==> src/rtl/oam_dma_ctrl_pkg.sv <==
// Shared constants, FSM state type and word-count helper for the OAM DMA controller.
package oam_dma_ctrl_pkg;

    localparam int unsigned DMA_DATA_W    = 32;
    localparam int unsigned DMA_ADDR_W    = 32;
    localparam int unsigned DMA_OAM_AW    = 8;
    localparam int unsigned MAX_SPR       = 64;
    localparam int unsigned WORDS_PER_SPR = 4;
    localparam int unsigned OAM_DEPTH     = MAX_SPR * WORDS_PER_SPR;
    localparam int unsigned SPR_IDX_W     = 6;
    localparam int unsigned SPR_CNT_W     = 7;
    localparam int unsigned WCNT_W        = $clog2(OAM_DEPTH + 1);

    typedef enum logic [1:0] {
        ST_IDLE,
        ST_FETCH,
        ST_WRITE,
        ST_FINISH
    } dma_state_e;

    // Words to move for a sprite count; counts above MAX_SPR saturate.
    function automatic logic [WCNT_W-1:0] words_for(input logic [SPR_CNT_W-1:0] cnt);
        logic [SPR_CNT_W-1:0] sat;
        sat = (cnt > SPR_CNT_W'(MAX_SPR)) ? SPR_CNT_W'(MAX_SPR) : cnt;
        return WCNT_W'(sat) * WCNT_W'(WORDS_PER_SPR);
    endfunction

endpackage

==> src/rtl/oam_dma_ctrl_if.sv <==
// CPU command, data-memory read port and OAM write port of the OAM DMA controller.
// master: the DMA controller. slave: CPU / memory / OAM / PPU environment.
interface oam_dma_ctrl_if
    import oam_dma_ctrl_pkg::*;
#(
    parameter int unsigned DATA_W = DMA_DATA_W,
    parameter int unsigned ADDR_W = DMA_ADDR_W,
    parameter int unsigned OAM_AW = DMA_OAM_AW
);
    logic                 start;
    logic [ADDR_W-1:0]    src_addr;
    logic [SPR_IDX_W-1:0] spr_first;
    logic [SPR_CNT_W-1:0] spr_count;
    logic                 ppu_oam_busy;
    logic                 mem_re;
    logic [ADDR_W-1:0]    mem_addr;
    logic [DATA_W-1:0]    mem_rdata;
    logic                 oam_we;
    logic [OAM_AW-1:0]    oam_addr;
    logic [DATA_W-1:0]    oam_wdata;
    logic                 cpu_stall;
    logic                 busy;
    logic                 done;

    modport master (
        input  start, src_addr, spr_first, spr_count, ppu_oam_busy, mem_rdata,
        output mem_re, mem_addr, oam_we, oam_addr, oam_wdata, cpu_stall, busy, done
    );

    modport slave (
        output start, src_addr, spr_first, spr_count, ppu_oam_busy, mem_rdata,
        input  mem_re, mem_addr, oam_we, oam_addr, oam_wdata, cpu_stall, busy, done
    );

endinterface

==> src/rtl/oam_dma_ctrl_addr_gen.sv <==
// Source byte address, OAM word address and remaining-word counters.
// Ports: clk, rst (sync, active-high), load (latch new transfer), step (one word written),
//        src_in/spr_first/spr_count (transfer arguments), src_addr/oam_addr (current
//        addresses), last_c (current word is the final one).
module oam_dma_ctrl_addr_gen
    import oam_dma_ctrl_pkg::*;
#(
    parameter int unsigned ADDR_W = DMA_ADDR_W,
    parameter int unsigned OAM_AW = DMA_OAM_AW
) (
    input  logic                 clk,
    input  logic                 rst,
    input  logic                 load,
    input  logic                 step,
    input  logic [ADDR_W-1:0]    src_in,
    input  logic [SPR_IDX_W-1:0] spr_first,
    input  logic [SPR_CNT_W-1:0] spr_count,
    output logic [ADDR_W-1:0]    src_addr,
    output logic [OAM_AW-1:0]    oam_addr,
    output logic                 last_c
);

    logic [WCNT_W-1:0] words_left;

    // Both address counters wrap naturally at their widths.
    always_ff @(posedge clk) begin
        if (rst) begin
            src_addr   <= '0;
            oam_addr   <= '0;
            words_left <= '0;
        end else if (load) begin
            src_addr   <= {src_in[ADDR_W-1:2], 2'b00};
            oam_addr   <= OAM_AW'({spr_first, 2'b00});
            words_left <= words_for(spr_count);
        end else if (step) begin
            src_addr   <= src_addr + ADDR_W'(4);
            oam_addr   <= oam_addr + OAM_AW'(1);
            words_left <= words_left - WCNT_W'(1);
        end
    end

    assign last_c = (words_left == WCNT_W'(1));

endmodule

==> src/rtl/oam_dma_ctrl.sv <==
// OAM DMA controller: copies sprite attribute words from data memory into OAM,
// stalling the CPU for the duration and deferring OAM writes while the PPU scans OAM.
// Ports: clk, rst (sync, active-high), bus (oam_dma_ctrl_if.master: command, memory
//        read port, OAM write port, cpu_stall/busy/done status).
module oam_dma_ctrl
    import oam_dma_ctrl_pkg::*;
#(
    parameter int unsigned DATA_W = DMA_DATA_W,
    parameter int unsigned ADDR_W = DMA_ADDR_W,
    parameter int unsigned OAM_AW = DMA_OAM_AW
) (
    input  logic            clk,
    input  logic            rst,
    oam_dma_ctrl_if.master  bus
);

    dma_state_e        state;
    logic [DATA_W-1:0] hold;
    logic              hold_valid;
    logic              load;
    logic              step;
    logic              last_c;
    logic [ADDR_W-1:0] src_addr;
    logic [OAM_AW-1:0] oam_addr;

    assign load = (state == ST_IDLE) && bus.start && (bus.spr_count != '0);
    assign step = bus.oam_we;

    oam_dma_ctrl_addr_gen #(
        .ADDR_W (ADDR_W),
        .OAM_AW (OAM_AW)
    ) u_addr_gen (
        .clk       (clk),
        .rst       (rst),
        .load      (load),
        .step      (step),
        .src_in    (bus.src_addr),
        .spr_first (bus.spr_first),
        .spr_count (bus.spr_count),
        .src_addr  (src_addr),
        .oam_addr  (oam_addr),
        .last_c    (last_c)
    );

    // Write strobe is decoded from the live PPU flag so it can never overlap a PPU scan.
    // On the first WRITE cycle the word comes straight from memory; afterwards from hold.
    assign bus.oam_we    = (state == ST_WRITE) && !bus.ppu_oam_busy;
    assign bus.oam_wdata = ((state == ST_WRITE) && !hold_valid) ? bus.mem_rdata : hold;
    assign bus.mem_addr  = src_addr;
    assign bus.oam_addr  = oam_addr;

    // Transfer sequencer with registered status outputs.
    always_ff @(posedge clk) begin
        if (rst) begin
            state         <= ST_IDLE;
            hold          <= '0;
            hold_valid    <= 1'b0;
            bus.mem_re    <= 1'b0;
            bus.busy      <= 1'b0;
            bus.cpu_stall <= 1'b0;
            bus.done      <= 1'b0;
        end else begin
            case (state)
                ST_IDLE: begin
                    bus.done <= 1'b0;
                    if (bus.start) begin
                        if (bus.spr_count != '0) begin
                            state         <= ST_FETCH;
                            bus.mem_re    <= 1'b1;
                            bus.busy      <= 1'b1;
                            bus.cpu_stall <= 1'b1;
                        end else begin
                            // Empty transfer: report completion without going busy.
                            state    <= ST_FINISH;
                            bus.done <= 1'b1;
                        end
                    end
                end
                ST_FETCH: begin
                    state      <= ST_WRITE;
                    bus.mem_re <= 1'b0;
                end
                ST_WRITE: begin
                    if (!hold_valid) begin
                        hold       <= bus.mem_rdata;
                        hold_valid <= 1'b1;
                    end
                    if (!bus.ppu_oam_busy) begin
                        hold_valid <= 1'b0;
                        if (last_c) begin
                            state         <= ST_FINISH;
                            bus.done      <= 1'b1;
                            bus.busy      <= 1'b0;
                            bus.cpu_stall <= 1'b0;
                        end else begin
                            state      <= ST_FETCH;
                            bus.mem_re <= 1'b1;
                        end
                    end
                end
                ST_FINISH: begin
                    state    <= ST_IDLE;
                    bus.done <= 1'b0;
                end
                default: state <= ST_IDLE;
            endcase
        end
    end

endmodule

==> src/flat_wrapper.sv <==
// flat-port wrapper written by rule: the top's interface ports become plain ports
module oam_dma_ctrl_flat import oam_dma_ctrl_pkg::*;
#(
    parameter int unsigned DATA_W = DMA_DATA_W,
    parameter int unsigned ADDR_W = DMA_ADDR_W,
    parameter int unsigned OAM_AW = DMA_OAM_AW
)
  (clk, rst, bus_start, bus_src_addr, bus_spr_first, bus_spr_count, bus_ppu_oam_busy, bus_mem_rdata, bus_mem_re, bus_mem_addr, bus_oam_we, bus_oam_addr, bus_oam_wdata, bus_cpu_stall, bus_busy, bus_done);
  oam_dma_ctrl_if #(.DATA_W(DATA_W), .ADDR_W(ADDR_W), .OAM_AW(OAM_AW)) bus_i ();
  input  logic clk;
  input  logic rst;
  input wire logic [$bits(bus_i.start)-1:0] bus_start;
  input wire logic [$bits(bus_i.src_addr)-1:0] bus_src_addr;
  input wire logic [$bits(bus_i.spr_first)-1:0] bus_spr_first;
  input wire logic [$bits(bus_i.spr_count)-1:0] bus_spr_count;
  input wire logic [$bits(bus_i.ppu_oam_busy)-1:0] bus_ppu_oam_busy;
  input wire logic [$bits(bus_i.mem_rdata)-1:0] bus_mem_rdata;
  output wire logic [$bits(bus_i.mem_re)-1:0] bus_mem_re;
  output wire logic [$bits(bus_i.mem_addr)-1:0] bus_mem_addr;
  output wire logic [$bits(bus_i.oam_we)-1:0] bus_oam_we;
  output wire logic [$bits(bus_i.oam_addr)-1:0] bus_oam_addr;
  output wire logic [$bits(bus_i.oam_wdata)-1:0] bus_oam_wdata;
  output wire logic [$bits(bus_i.cpu_stall)-1:0] bus_cpu_stall;
  output wire logic [$bits(bus_i.busy)-1:0] bus_busy;
  output wire logic [$bits(bus_i.done)-1:0] bus_done;
  assign bus_i.start = bus_start;
  assign bus_i.src_addr = bus_src_addr;
  assign bus_i.spr_first = bus_spr_first;
  assign bus_i.spr_count = bus_spr_count;
  assign bus_i.ppu_oam_busy = bus_ppu_oam_busy;
  assign bus_i.mem_rdata = bus_mem_rdata;
  assign bus_mem_re = bus_i.mem_re;
  assign bus_mem_addr = bus_i.mem_addr;
  assign bus_oam_we = bus_i.oam_we;
  assign bus_oam_addr = bus_i.oam_addr;
  assign bus_oam_wdata = bus_i.oam_wdata;
  assign bus_cpu_stall = bus_i.cpu_stall;
  assign bus_busy = bus_i.busy;
  assign bus_done = bus_i.done;
  oam_dma_ctrl #(.DATA_W(DATA_W), .ADDR_W(ADDR_W), .OAM_AW(OAM_AW)) u_core (.clk(clk), .rst(rst), .bus(bus_i));
endmodule
==> config.mk <==
export PLATFORM = asap7
export DESIGN_NAME = oam_dma_ctrl_flat
export DESIGN_NICKNAME = d
export VERILOG_FILES = /design/src/rtl/oam_dma_ctrl_pkg.sv /design/src/rtl/oam_dma_ctrl_if.sv /design/src/rtl/oam_dma_ctrl_addr_gen.sv /design/src/rtl/oam_dma_ctrl.sv /design/src/flat_wrapper.sv
export SDC_FILE = /design/constraint.sdc
export NUM_CORES = 1
export LEC_CHECK = 0
export ABC_CLOCK_PERIOD_IN_PS = 315
export BUFFER_PORTS_ARGS = -buffer_cell BUFx2_ASAP7_75t_R
export CAP_MARGIN = 20
export CORE_UTILIZATION = 48
export CORNER = TC
export CTS_CLUSTER_DIAMETER = 40
export DETAILED_ROUTE_END_ITERATION = 10
export GPL_ROUTABILITY_DRIVEN = 1
export PLACE_DENSITY = 0.9
export RECOVER_POWER = 25
export SYNTH_ARGS = -nofsm -noshare
export SYNTH_HDL_FRONTEND = slang
export SYNTH_HIERARCHICAL = 1
export SYNTH_MINIMUM_KEEP_SIZE = 0
export SYNTH_SLANG_ARGS = --single-unit
==> constraint.sdc <==
# times in ps, capacitances in fF
create_clock -name clk -period 315 [get_ports clk]
set_input_delay 31.5 -clock clk [delete_from_list [all_inputs] [get_ports clk]]
set_output_delay 31.5 -clock clk [all_outputs]
set_load 0.5 [all_outputs]
==> summary.md, run 1 <==
| Metric | Value |
|---|---|
| Status | finished with violations |
| Failing checks | setup timing |
| CP endpoint | bus_oam_wdata[9] |
| Clock network power share | 28.4% |
| Net switching power figure | 263 µW |
| Reg clk slew, reported paths | 26 ps |
| Root buffer cell | BUFx4 |
| Critical Path Start | u_core/state[1]$_SDFFE_PP0P_ |
| Total Routing Usage GR | 10.8% |
| Max-slew violation count | 0 |
| Avg Cell Area, Syn | 0.130 µm² |
| Vias in the first global route | 5849 |
| Sequential standard cell area | 24.8 µm² |
| Worst EP arrival | 295 ps |
| P_int | 652 µW |
| Seq/Total Area, Yosys | 35.1% |
| Synthesized cell area | 70.7 µm² |
| Switching Fraction | 28.7% |
| WS Path Type | register to output pin |
| Register-to-Register Path Depth | 11 |
| CTS Buf Count | 9 |
| Placed Cells | 768 |
| Pin count of the biggest net entering global routing | 40 |
| Power density over the cells | 9480 mW/mm² |
| Average routed wire per standard cell | 2.13 µm |
| # rows | 44 |
| Port-buffer cells | 153 |
| Commonest cells in the netlist | DFFHQNx1 (85), INVx1 (62), NOR2x1 (51) |
| Critical-path maximum fanout | 6 |
| Chip height | 14.1 µm |
| Die ar. | 200 µm² |
| Share of total power in combinational logic | 29.3% |
| DRC Markers | 0 |
| Origin of the critical flop-to-flop path | u_core/state[1]$_SDFFE_PP0P_ |
| Worst endpoint required time | 284 ps |
| Fraction of layout cells with a size suffix above 1 | 50.8% |
| Min cycle time layout | 326 ps |
| Total number of yosys warnings | 34 |
| Synth area leader | DFFHQNx1 |
| Syn-to-layout area delta | 36.6% |
| CTS tree | done |
| Drt first pass iters | 5 |
| Synth top area share | 35.1% |
| Area post-placement | 83.1 µm² |
| Sink Count | 85 |
| Crit share post-route | 104% |
| Layout Nets | 874 |
| Unique cell type count in the Yosys netlist | 33 |
| Drt initial violations | 136 |
| Post-Syn Instances | 543 |
| Post-DP HPWL | 1180 µm |
| Worst Max-Slew Pin Slew | 117 ps |
| Via count | 6265 |
| RSZ-0062 raised after global routing | yes |
| CP startpoint kind | register |
| Asr flop ratio synth | 0% |
| Die W | 14.1 µm |
| Hold Fails Final Rpt | 0 |
| Synth area leaders | DFFHQNx1 (35%), AOI211x1 (8.4%), NOR2x1 (6.3%) |
| # setup viols final | 27 |
| Initial Util | 49.2% |
| Synth Flop Type | DFFHQNx1 |
| Routability Congestion | 0.595 |
| WL final | 1890 µm |
| First-pass GRT wire length | 2780 µm |
| Reg2reg end | u_core/u_addr_gen/src_addr[11]$_SDFFE_PP0P_ |
| Worst hold slack | 3.60 ps |
| Multi-input logic area | 41.0 µm² |
| Fmax | 3.06 GHz |
| Max Cap Viol | 0 |
| Rel. slew slack | 63.5% |
| Ant diodes | 0 |
| Worst R2R Setup Slack | 10 ps |
| CP Capture Type | output pin |
| Worst VDD drop | 3080 µV |
| IO Pins | 158 |
| Hold crit path type | primary input to register |
| Fillers | 595 |
| Core ar. | 144 µm² |
| GR Overflow Total | 0 |
| Detail Route Antenna Nets | 0 |
| Final Non-Filler Cells | 885 |
| Yosys reg bits | 85 |
| Pleak | 94.2 nW |
| Most common cell in the netlist | DFFHQNx1 |
| H-tree Lvls | 3 |
| Fin worst setup slack | -11.4 ps |
| Post-Route Skew | 4.48 ps |
| Sequential power share | 42.3% |
| Max Buffers Root-to-Sink | 2 |
| Design Area, Final | 96.6 µm² |
| Worst skew pair latency | 66 ps |
| Vias/cell | 7.08 |
-- sequential cells by signal, indices dropped and copies added (netlist names) --
name / flops
u_core/bus.busy: 1
u_core/bus.done: 1
u_core/bus.mem_re: 1
u_core/hold: 32
u_core/hold_valid: 1
u_core/state: 2
u_core/u_addr_gen/oam_addr: 8
u_core/u_addr_gen/src_addr: 30
u_core/u_addr_gen/words_left: 9
-- cells by family (layout without fill, tap and decap cells) --
group                  count (synthesis)  after routing  share of synthesized area, %
buffers and inverters                101            354                          9.28
flip-flops                            85             85                          35.1
XOR/XNOR                              23             23                          5.26
other                                  1              2                        0.0619
AND/OR/NAND/NOR                      181            181                          23.5
AO/OA/AOI/OAI                        152            152                          26.9
-- critical path, stage by stage (launching register included) --
cell	delay (ps)
DFFHQNx1	60
BUFx6f	23
OR3x2	44
BUFx6f	29
BUFx12f	23
NOR2x2	13
AOI21x1	12
BUFx3	21
-- power groups by stage --
stage          clock [mW]  combinational (mW)  sequential [mW]
4_1_cts             0.261               0.252            0.387
3_3_place_gp            0               0.208            0.400
6_report            0.260               0.268            0.388
3_5_place_dp            0               0.212            0.401
5_1_grt             0.271               0.280            0.389
2_1_floorplan           0               0.149            0.397
-- cell type report --
cell class              instances  area share (%)
tie cells                       2          0.0906
multi-input cells             356            42.5
inverters                      63            2.97
flip-flops and latches         85            25.7
repair buffers                276            23.7
well taps                      88            2.66
clock inverters                 2           0.196
clock buffers                  13            2.28
-- stage by stage --
step                util [%]  power [mW]  setup TNS (ps)  worst slack, ps
global route            67.2       0.940            -540            -22.4
detailed placement      57.8       0.613               0             12.7
global placement        57.8       0.608               0             18.3
CTS                     65.2       0.899            -181            -11.0
floorplan                  -       0.546               0            0.538
finish                  67.2       0.916            -163            -11.4
-- placed cells by master, fill, tap and decap left out, types with 6 or more instances in the layout --
master,n
BUFx4,10
BUFx12f,6
OA21x2,16
BUFx3,70
NAND2x1,19
BUFx2,190
NOR2x2,28
AO21x1,25
OAI21x1,8
OR4x1,22
XNOR2x2,20
OR3x1,30
NOR2x1,23
AO32x1,20
AND2x2,31
DFFHQNx1,84
BUFx6f,6
AO22x1,10
AOI21x1,34
AOI211x1,34
INVx1,60
OR5x1,6
-- metal layers --
metal | wire length (µm) | up-vias | global-route usage (%)
M7 | 0 | - | 0
M6 | 0 | 0 | 0
M5 | 91 | 0 | 4.39
M4 | 225 | 93 | 3.67
M3 | 918 | 480 | 21.6
M2 | 651 | 3308 | 23.3
M1 | - | 2384 | -
-- worst min-delay path by stage --
stage | depth (start not counted) | from | end
after detailed placement | 1 | u_core/bus.busy$_SDFFE_PP0P_ | u_core/bus.busy$_SDFFE_PP0P_
after CTS | 4 | bus_mem_rdata[1] | u_core/hold[1]$_SDFFE_PP0P_
after global routing | 3 | bus_spr_count[4] | u_core/u_addr_gen/words_left[6]$_SDFFE_PP0P_
after floorplan | 1 | bus_src_addr[17] | u_core/u_addr_gen/src_addr[17]$_SDFFE_PP0P_
final | 3 | bus_spr_count[4] | u_core/u_addr_gen/words_left[6]$_SDFFE_PP0P_
after global placement | 1 | u_core/bus.busy$_SDFFE_PP0P_ | u_core/bus.busy$_SDFFE_PP0P_
-- what timing repair did --
item,CTS,global route
hold buffers,47,9
hold endpoints to repair,44,9
pin swaps,2,8
resized for setup,53,27
setup buffers,22,20
setup endpoints to repair,32,37
gates cloned,7,0
Note: power is estimated with default switching activity, not from simulation.
==> run 2, diff against run 1 <==
--- a/config.mk
+++ b/config.mk
@@ -15,6 +15,7 @@
 export GPL_ROUTABILITY_DRIVEN = 1
 export PLACE_DENSITY = 0.9
 export RECOVER_POWER = 25
+export REMOVE_ABC_BUFFERS = 1
 export SYNTH_ARGS = -nofsm -noshare
 export SYNTH_HDL_FRONTEND = slang
 export SYNTH_HIERARCHICAL = 1
==> run 2 against run 1 <==
Non-clock buffer count rose by 2. The flow still finishes with violations (setup timing). Largest cell class unchanged. Sequential share of layout area fell by 0.22 points. Critical endpoint is now bus_oam_wdata[1]. Clock power barely moved. Via count fell by 1.4%. Power rose by 1.1%.
==> summary.md, run 2 (synthesis gave the netlist of run 1 again) <==
| Metric | Value |
|---|---|
| Syn-to-layout area delta | 37.8% |
| Detail Route Antenna Nets | 0 |
| Post-Route Skew | 4.24 ps |
| # setup viols final | 32 |
| Sink Count | 85 |
| Via count | 6180 |
| Post-place setup slack | 10.5 ps |
| Final Non-Filler Cells | 888 |
| Average routed wire per standard cell | 2.13 µm |
| Status | finished with violations |
| Area post-placement | 83.3 µm² |
| Reg clk slew, reported paths | 28 ps |
| Util after Layout | 67.8% |
| Multi-input logic area | 41.0 µm² |
| Ant diodes | 0 |
| Max Buffers Root-to-Sink | 2 |
| Worst Max-Slew Pin Slew | 181 ps |
| Worst endpoint required time | 284 ps |
| Critical-path maximum fanout | 8 |
| Pleak | 96.7 nW |
| CP Capture Type | output pin |
| Largest register FFs | 32 |
| Fin worst setup slack | -16.4 ps |
| Layout Nets | 876 |
| CP startpoint kind | register |
| Biggest registers after layout | u_core/hold x32, u_core/u_addr_gen/src_addr x30, u_core/u_addr_gen/words_left x9 |
| First-pass GRT wire length | 2820 µm |
| Pin count of the biggest net entering global routing | 47 |
| Die ar. | 200 µm² |
| Drt initial violations | 134 |
| Min cycle time layout | 331 ps |
| Placed Cells | 772 |
| Vias in the first global route | 5887 |
| H-tree Lvls | 3 |
| Crit share post-route | 105% |
| # rows | 44 |
| Fmax | 3.02 GHz |
| Drt first pass iters | 4 |
| CTS Buf Count | 9 |
| Max-slew violation count | 0 |
| Top reg by flops | u_core/hold |
| Core ar. | 144 µm² |
| Fraction of layout cells with a size suffix above 1 | 50.7% |
| Max Cap Viol | 0 |
| Rel. slew slack | 43.5% |
| Chip height | 14.1 µm |
| Failing checks | setup timing |
| Sequential standard cell area | 24.8 µm² |
| Hold crit path type | primary input to register |
| Root buffer cell | BUFx4 |
| Port-buffer cells | 153 |
| Routability Congestion | 0.596 |
| Power density over the cells | 9500 mW/mm² |
| Worst EP arrival | 300 ps |
| DRC Markers | 0 |
| RSZ-0062 raised after global routing | yes |
| WS Path Type | register to output pin |
| Hold Fails Final Rpt | 0 |
| Worst skew pair latency | 65 ps |
| Most frequent cells in the layout | BUFx2 (182), DFFHQNx1 (84), BUFx3 (76) |
| Design Area, Final | 97.5 µm² |
| GR Overflow Total | 0 |
| Worst VDD drop | 4110 µV |
| Fillers | 622 |
| WL final | 1890 µm |
| Commonest non-fill, non-tap cell in the layout | BUFx2 |
| Post-DP HPWL | 1220 µm |
| Vias/cell | 6.96 |
| CTS tree | done |
| Initial Util | 49.2% |
| Total Routing Usage GR | 11.1% |
| IO Pins | 158 |
| Die W | 14.1 µm |
-- run 2: worst max-delay path, cell delays in order, from the launching register on --
cell      delay [ps]
DFFHQNx1          61
BUFx6f            23
OR3x2             45
BUFx6f            26
BUFx12f           20
NOR2x1            19
AOI21x1           13
BUFx2             22
-- run 2: metal layers --
metal | part of all wire (%) | vias to the layer above | wire length, µm | track usage, %
M7 | 0 | - | 0 | 0
M2 | 33 | 3259 | 628 | 21.9
M4 | 12 | 83 | 233 | 5.10
M1 | - | 2390 | - | -
M6 | 0 | 0 | 0 | 0
M5 | 3.3 | 2 | 62 | 3.66
M3 | 51 | 446 | 963 | 23.3
-- run 2: final timing paths --
path                           startpoint                                    endpoint  slack (ps)  cells past startpoint
max          u_core/state[1]$_SDFFE_PP0P_                            bus_oam_wdata[1]         -16                      7
min                     bus_mem_rdata[23]                u_core/hold[23]$_SDFFE_PP0P_           4                      4
max reg2reg  u_core/state[1]$_SDFFE_PP0P_  u_core/u_addr_gen/oam_addr[7]$_SDFFE_PP0P_           6                      8
min reg2reg  u_core/bus.busy$_SDFFE_PP0P_                u_core/bus.busy$_SDFFE_PP0P_          58                      1
-- run 2: what timing repair did --
action | CTS | global route
cloned | 5 | 1
hold buffers | 37 | 13
endpoints found under the hold margin | 37 | 13
pin swaps | 7 | 17
endpoints found under the setup margin | 32 | 35
gates resized for setup | 74 | 8
setup buffers | 30 | 14
-- run 2: area by class of cell --
| type | count | area share, % |
|---|---|---|
| inverters | 63 | 2.89 |
| clock buffers | 14 | 2.24 |
| tie cells | 2 | 0.0898 |
| well taps | 88 | 2.63 |
| repair buffers | 278 | 24.5 |
| flip-flops and latches | 85 | 25.4 |
| clock inverters | 2 | 0.194 |
| multi-input cells | 356 | 42.0 |
-- run 2: metrics by stage --
step | power (mW) | TNS (ps) | hold WS (ps)
floorplan | 0.541 | -25869 | 27.2
global placement | 0.611 | 0 | 58.4
detailed placement | 0.615 | 0 | 58.6
CTS | 0.909 | -260 | 0.310
global route | 0.948 | -609 | 0.0156
finish | 0.926 | -323 | 3.61
-- run 2: report_power, final --
part / total (mW) / internal (mW) / switching, mW
Clock: 0.259 / 0.140 / 0.119
Sequential: 0.387 / 0.360 / 0.0278
Combinational: 0.279 / 0.157 / 0.122
==> run 3, diff against run 2 <==
--- a/config.mk
+++ b/config.mk
@@ -8,7 +8,9 @@
 export ABC_CLOCK_PERIOD_IN_PS = 315
 export BUFFER_PORTS_ARGS = -buffer_cell BUFx2_ASAP7_75t_R
 export CAP_MARGIN = 20
-export CORE_UTILIZATION = 48
+export CELL_PAD_IN_SITES_DETAIL_PLACEMENT = 1
+export CELL_PAD_IN_SITES_GLOBAL_PLACEMENT = 2
+export CORE_UTILIZATION = 30
 export CORNER = TC
 export CTS_CLUSTER_DIAMETER = 40
 export DETAILED_ROUTE_END_ITERATION = 10
==> run 3 against run 2 <==
The run still ends with setup timing unresolved. Flip-flop and latch count unchanged. Worst hold slack got worse by 1.1 ps. Power decreased by 2.6%. Utilization decreased by 25 points. Critical path depth increased by 1. Sequential share of layout area decreased by 0.67 points. Largest cell class unchanged. Largest power group unchanged.
==> summary.md, run 3 (synthesis gave the netlist of run 1 again) <==
| Metric | Value |
|---|---|
| First-pass GRT wire length | 3230 µm |
| Fillers | 1514 |
| Fmax | 3.03 GHz |
| CTS Buf Count | 9 |
| Slowest cell on crit path | DFFHQNx1 |
| Worst endpoint required time | 284 ps |
| Power Total | 901 µW |
| Ant diodes | 0 |
| Pin count of the biggest net entering global routing | 38 |
| Fraction of layout cells with a size suffix above 1 | 52.6% |
| GR Overflow Total | 0 |
| Die ar. | 301 µm² |
| H-tree Lvls | 3 |
| Sink Count | 85 |
| Sequential power share | 42.8% |
| Multi-input logic area | 41.2 µm² |
| Post-Route Skew | 5.77 ps |
| Crit share post-route | 105% |
| Hold crit path type | primary input to register |
| Biggest registers after layout | u_core/hold x32, u_core/u_addr_gen/src_addr x30, u_core/u_addr_gen/words_left x9 |
| Average routed wire per standard cell | 2.28 µm |
| Worst VDD drop | 2360 µV |
| Layout Nets | 903 |
| Core ar. | 231 µm² |
| Critical-path maximum fanout | 7 |
| Die W | 17.4 µm |
| Via count | 6092 |
| Max Buffers Root-to-Sink | 2 |
| Placed Cells | 799 |
| IO Pins | 158 |
| Failing checks | setup timing |
| P_int | 626 µW |
| CP cell instances | BUFx3 -> INVx4 -> OR3x2 -> BUFx6f -> BUFx6f -> NOR2x2 -> AOI21x1 -> BUFx2 |
| Worst skew pair latency | 67 ps |
| Chip height | 17.4 µm |
| Final Non-Filler Cells | 939 |
| Vias/cell | 6.49 |
| Drt first pass iters | 4 |
| Util after Layout | 43.3% |
| Vias in the first global route | 6160 |
| Initial Util | 30.6% |
| DRC Markers | 0 |
| Post-DP HPWL | 1360 µm |
| CP bufs+invs | 5 |
| CTS tree | done |
| CP max stage delay | 58 ps |
| Crit-path leading delay family | buffers and inverters |
| Port-buffer cells | 153 |
| Fin worst setup slack | -14.9 ps |
| Net switching power figure | 275 µW |
| Top reg by flops | u_core/hold |
| WL final | 2140 µm |
| Most frequent CP cell | BUFx6f |
| Switching Fraction | 30.5% |
| Hold Fails Final Rpt | 0 |
| Total Routing Usage GR | 8.40% |
| Reg clk slew, reported paths | 28 ps |
| RSZ-0062 raised after global routing | yes |
| Routability Congestion | 0.550 |
| Worst EP arrival | 298 ps |
| Commonest non-fill, non-tap cell in the layout | BUFx2 |
| Rel. slew slack | 53.5% |
| Sequential standard cell area | 24.8 µm² |
| WS Path Type | register to output pin |
| Pleak | 99.2 nW |
| Max Cap Viol | 0 |
| Syn-to-layout area delta | 41.5% |
| Root buffer cell | BUFx4 |
| Worst Max-Slew Pin Slew | 149 ps |
| Detail Route Antenna Nets | 0 |
| Share of total power in combinational logic | 31.9% |
| Status | finished with violations |
| # setup viols final | 36 |
| Power density over the cells | 9010 mW/mm² |
| CP startpoint kind | register |
| Clock network power share | 25.3% |
| Max-slew violation count | 0 |
| Min cycle time layout | 330 ps |
| CP Capture Type | output pin |
| # rows | 56 |
| Drt initial violations | 92 |
| Largest register FFs | 32 |
| Most frequent cells in the layout | BUFx2 (192), BUFx3 (93), DFFHQNx1 (85) |
run 3: cell types whose count changed in the layout (fill, tap and decap cells not counted), moves of 2 or more:
cell / delta
NOR2x2: +4
BUFx6f: +5
BUFx12f: -2
NOR2x1: -4
BUFx3: +17
BUFx2: +10
BUFx4f: -3
INVx3: +2
run 3: final timing paths:
kind	from	to	slack, ps	cells past startpoint
worst max-delay path	u_core/state[0]$_SDFFE_PP0P_	bus_oam_wdata[18]	-15	8
worst min-delay path	rst	u_core/bus.mem_re$_SDFFE_PP0P_	3	2
worst max register to register	u_core/state[1]$_SDFFE_PP0P_	u_core/u_addr_gen/words_left[4]$_SDFFE_PP0P_	-10	9
worst min register to register	u_core/bus.busy$_SDFFE_PP0P_	u_core/bus.busy$_SDFFE_PP0P_	59	1
run 3: cell type report:
type / instances / area share [%]
multi-input combinational: 356 / 41.2
timing repair buffer: 305 / 25.9
sequential: 85 / 24.8
tap: 112 / 3.27
inverter: 63 / 2.80
clock buffer: 12 / 1.63
clock inverter: 4 / 0.321
tie: 2 / 0.0875
run 3: stage by stage:
step / hold slack [ps] / setup WS (ps) / instance area (µm²) / TNS (ps)
floorplan: 27.2 / -311 / 67.0 / -25869
global placement: 58.4 / 19.6 / 84.3 / 0
detailed placement: 57.8 / 19.1 / 84.3 / 0
CTS: 0.00951 / -18.5 / 97.3 / -497
global route: 0.864 / -28.3 / 100 / -900
finish: 2.52 / -14.9 / 100 / -374
run 3: power by group through the flow:
stage	registers [mW]	clock network (mW)	logic, mW
6_report	0.386	0.228	0.287
5_1_grt	0.388	0.239	0.303
2_1_floorplan	0.399	0	0.142
3_5_place_dp	0.399	0	0.220
3_3_place_gp	0.398	0	0.219
4_1_cts	0.385	0.228	0.275
run 3: routing by layer:
layer	global-route usage, %	wire length, µm	up-vias	part of all wire (%)
M7	0	0	-	0
M6	0	0	0	0
M5	1.73	51	2	2.4
M4	4.68	239	63	11
M3	17.6	1060	307	50
M2	16.9	787	3277	37
M1	-	-	2443	-
run 3: repair_timing:
action                     in CTS  in global routing
hold endpoints to repair       53                  8
cloned                          6                  0
hold buffers                   54                  8
setup buffers                  36                 21
pin swaps                      20                 20
setup endpoints to repair      32                 32
resized for setup              85                 13
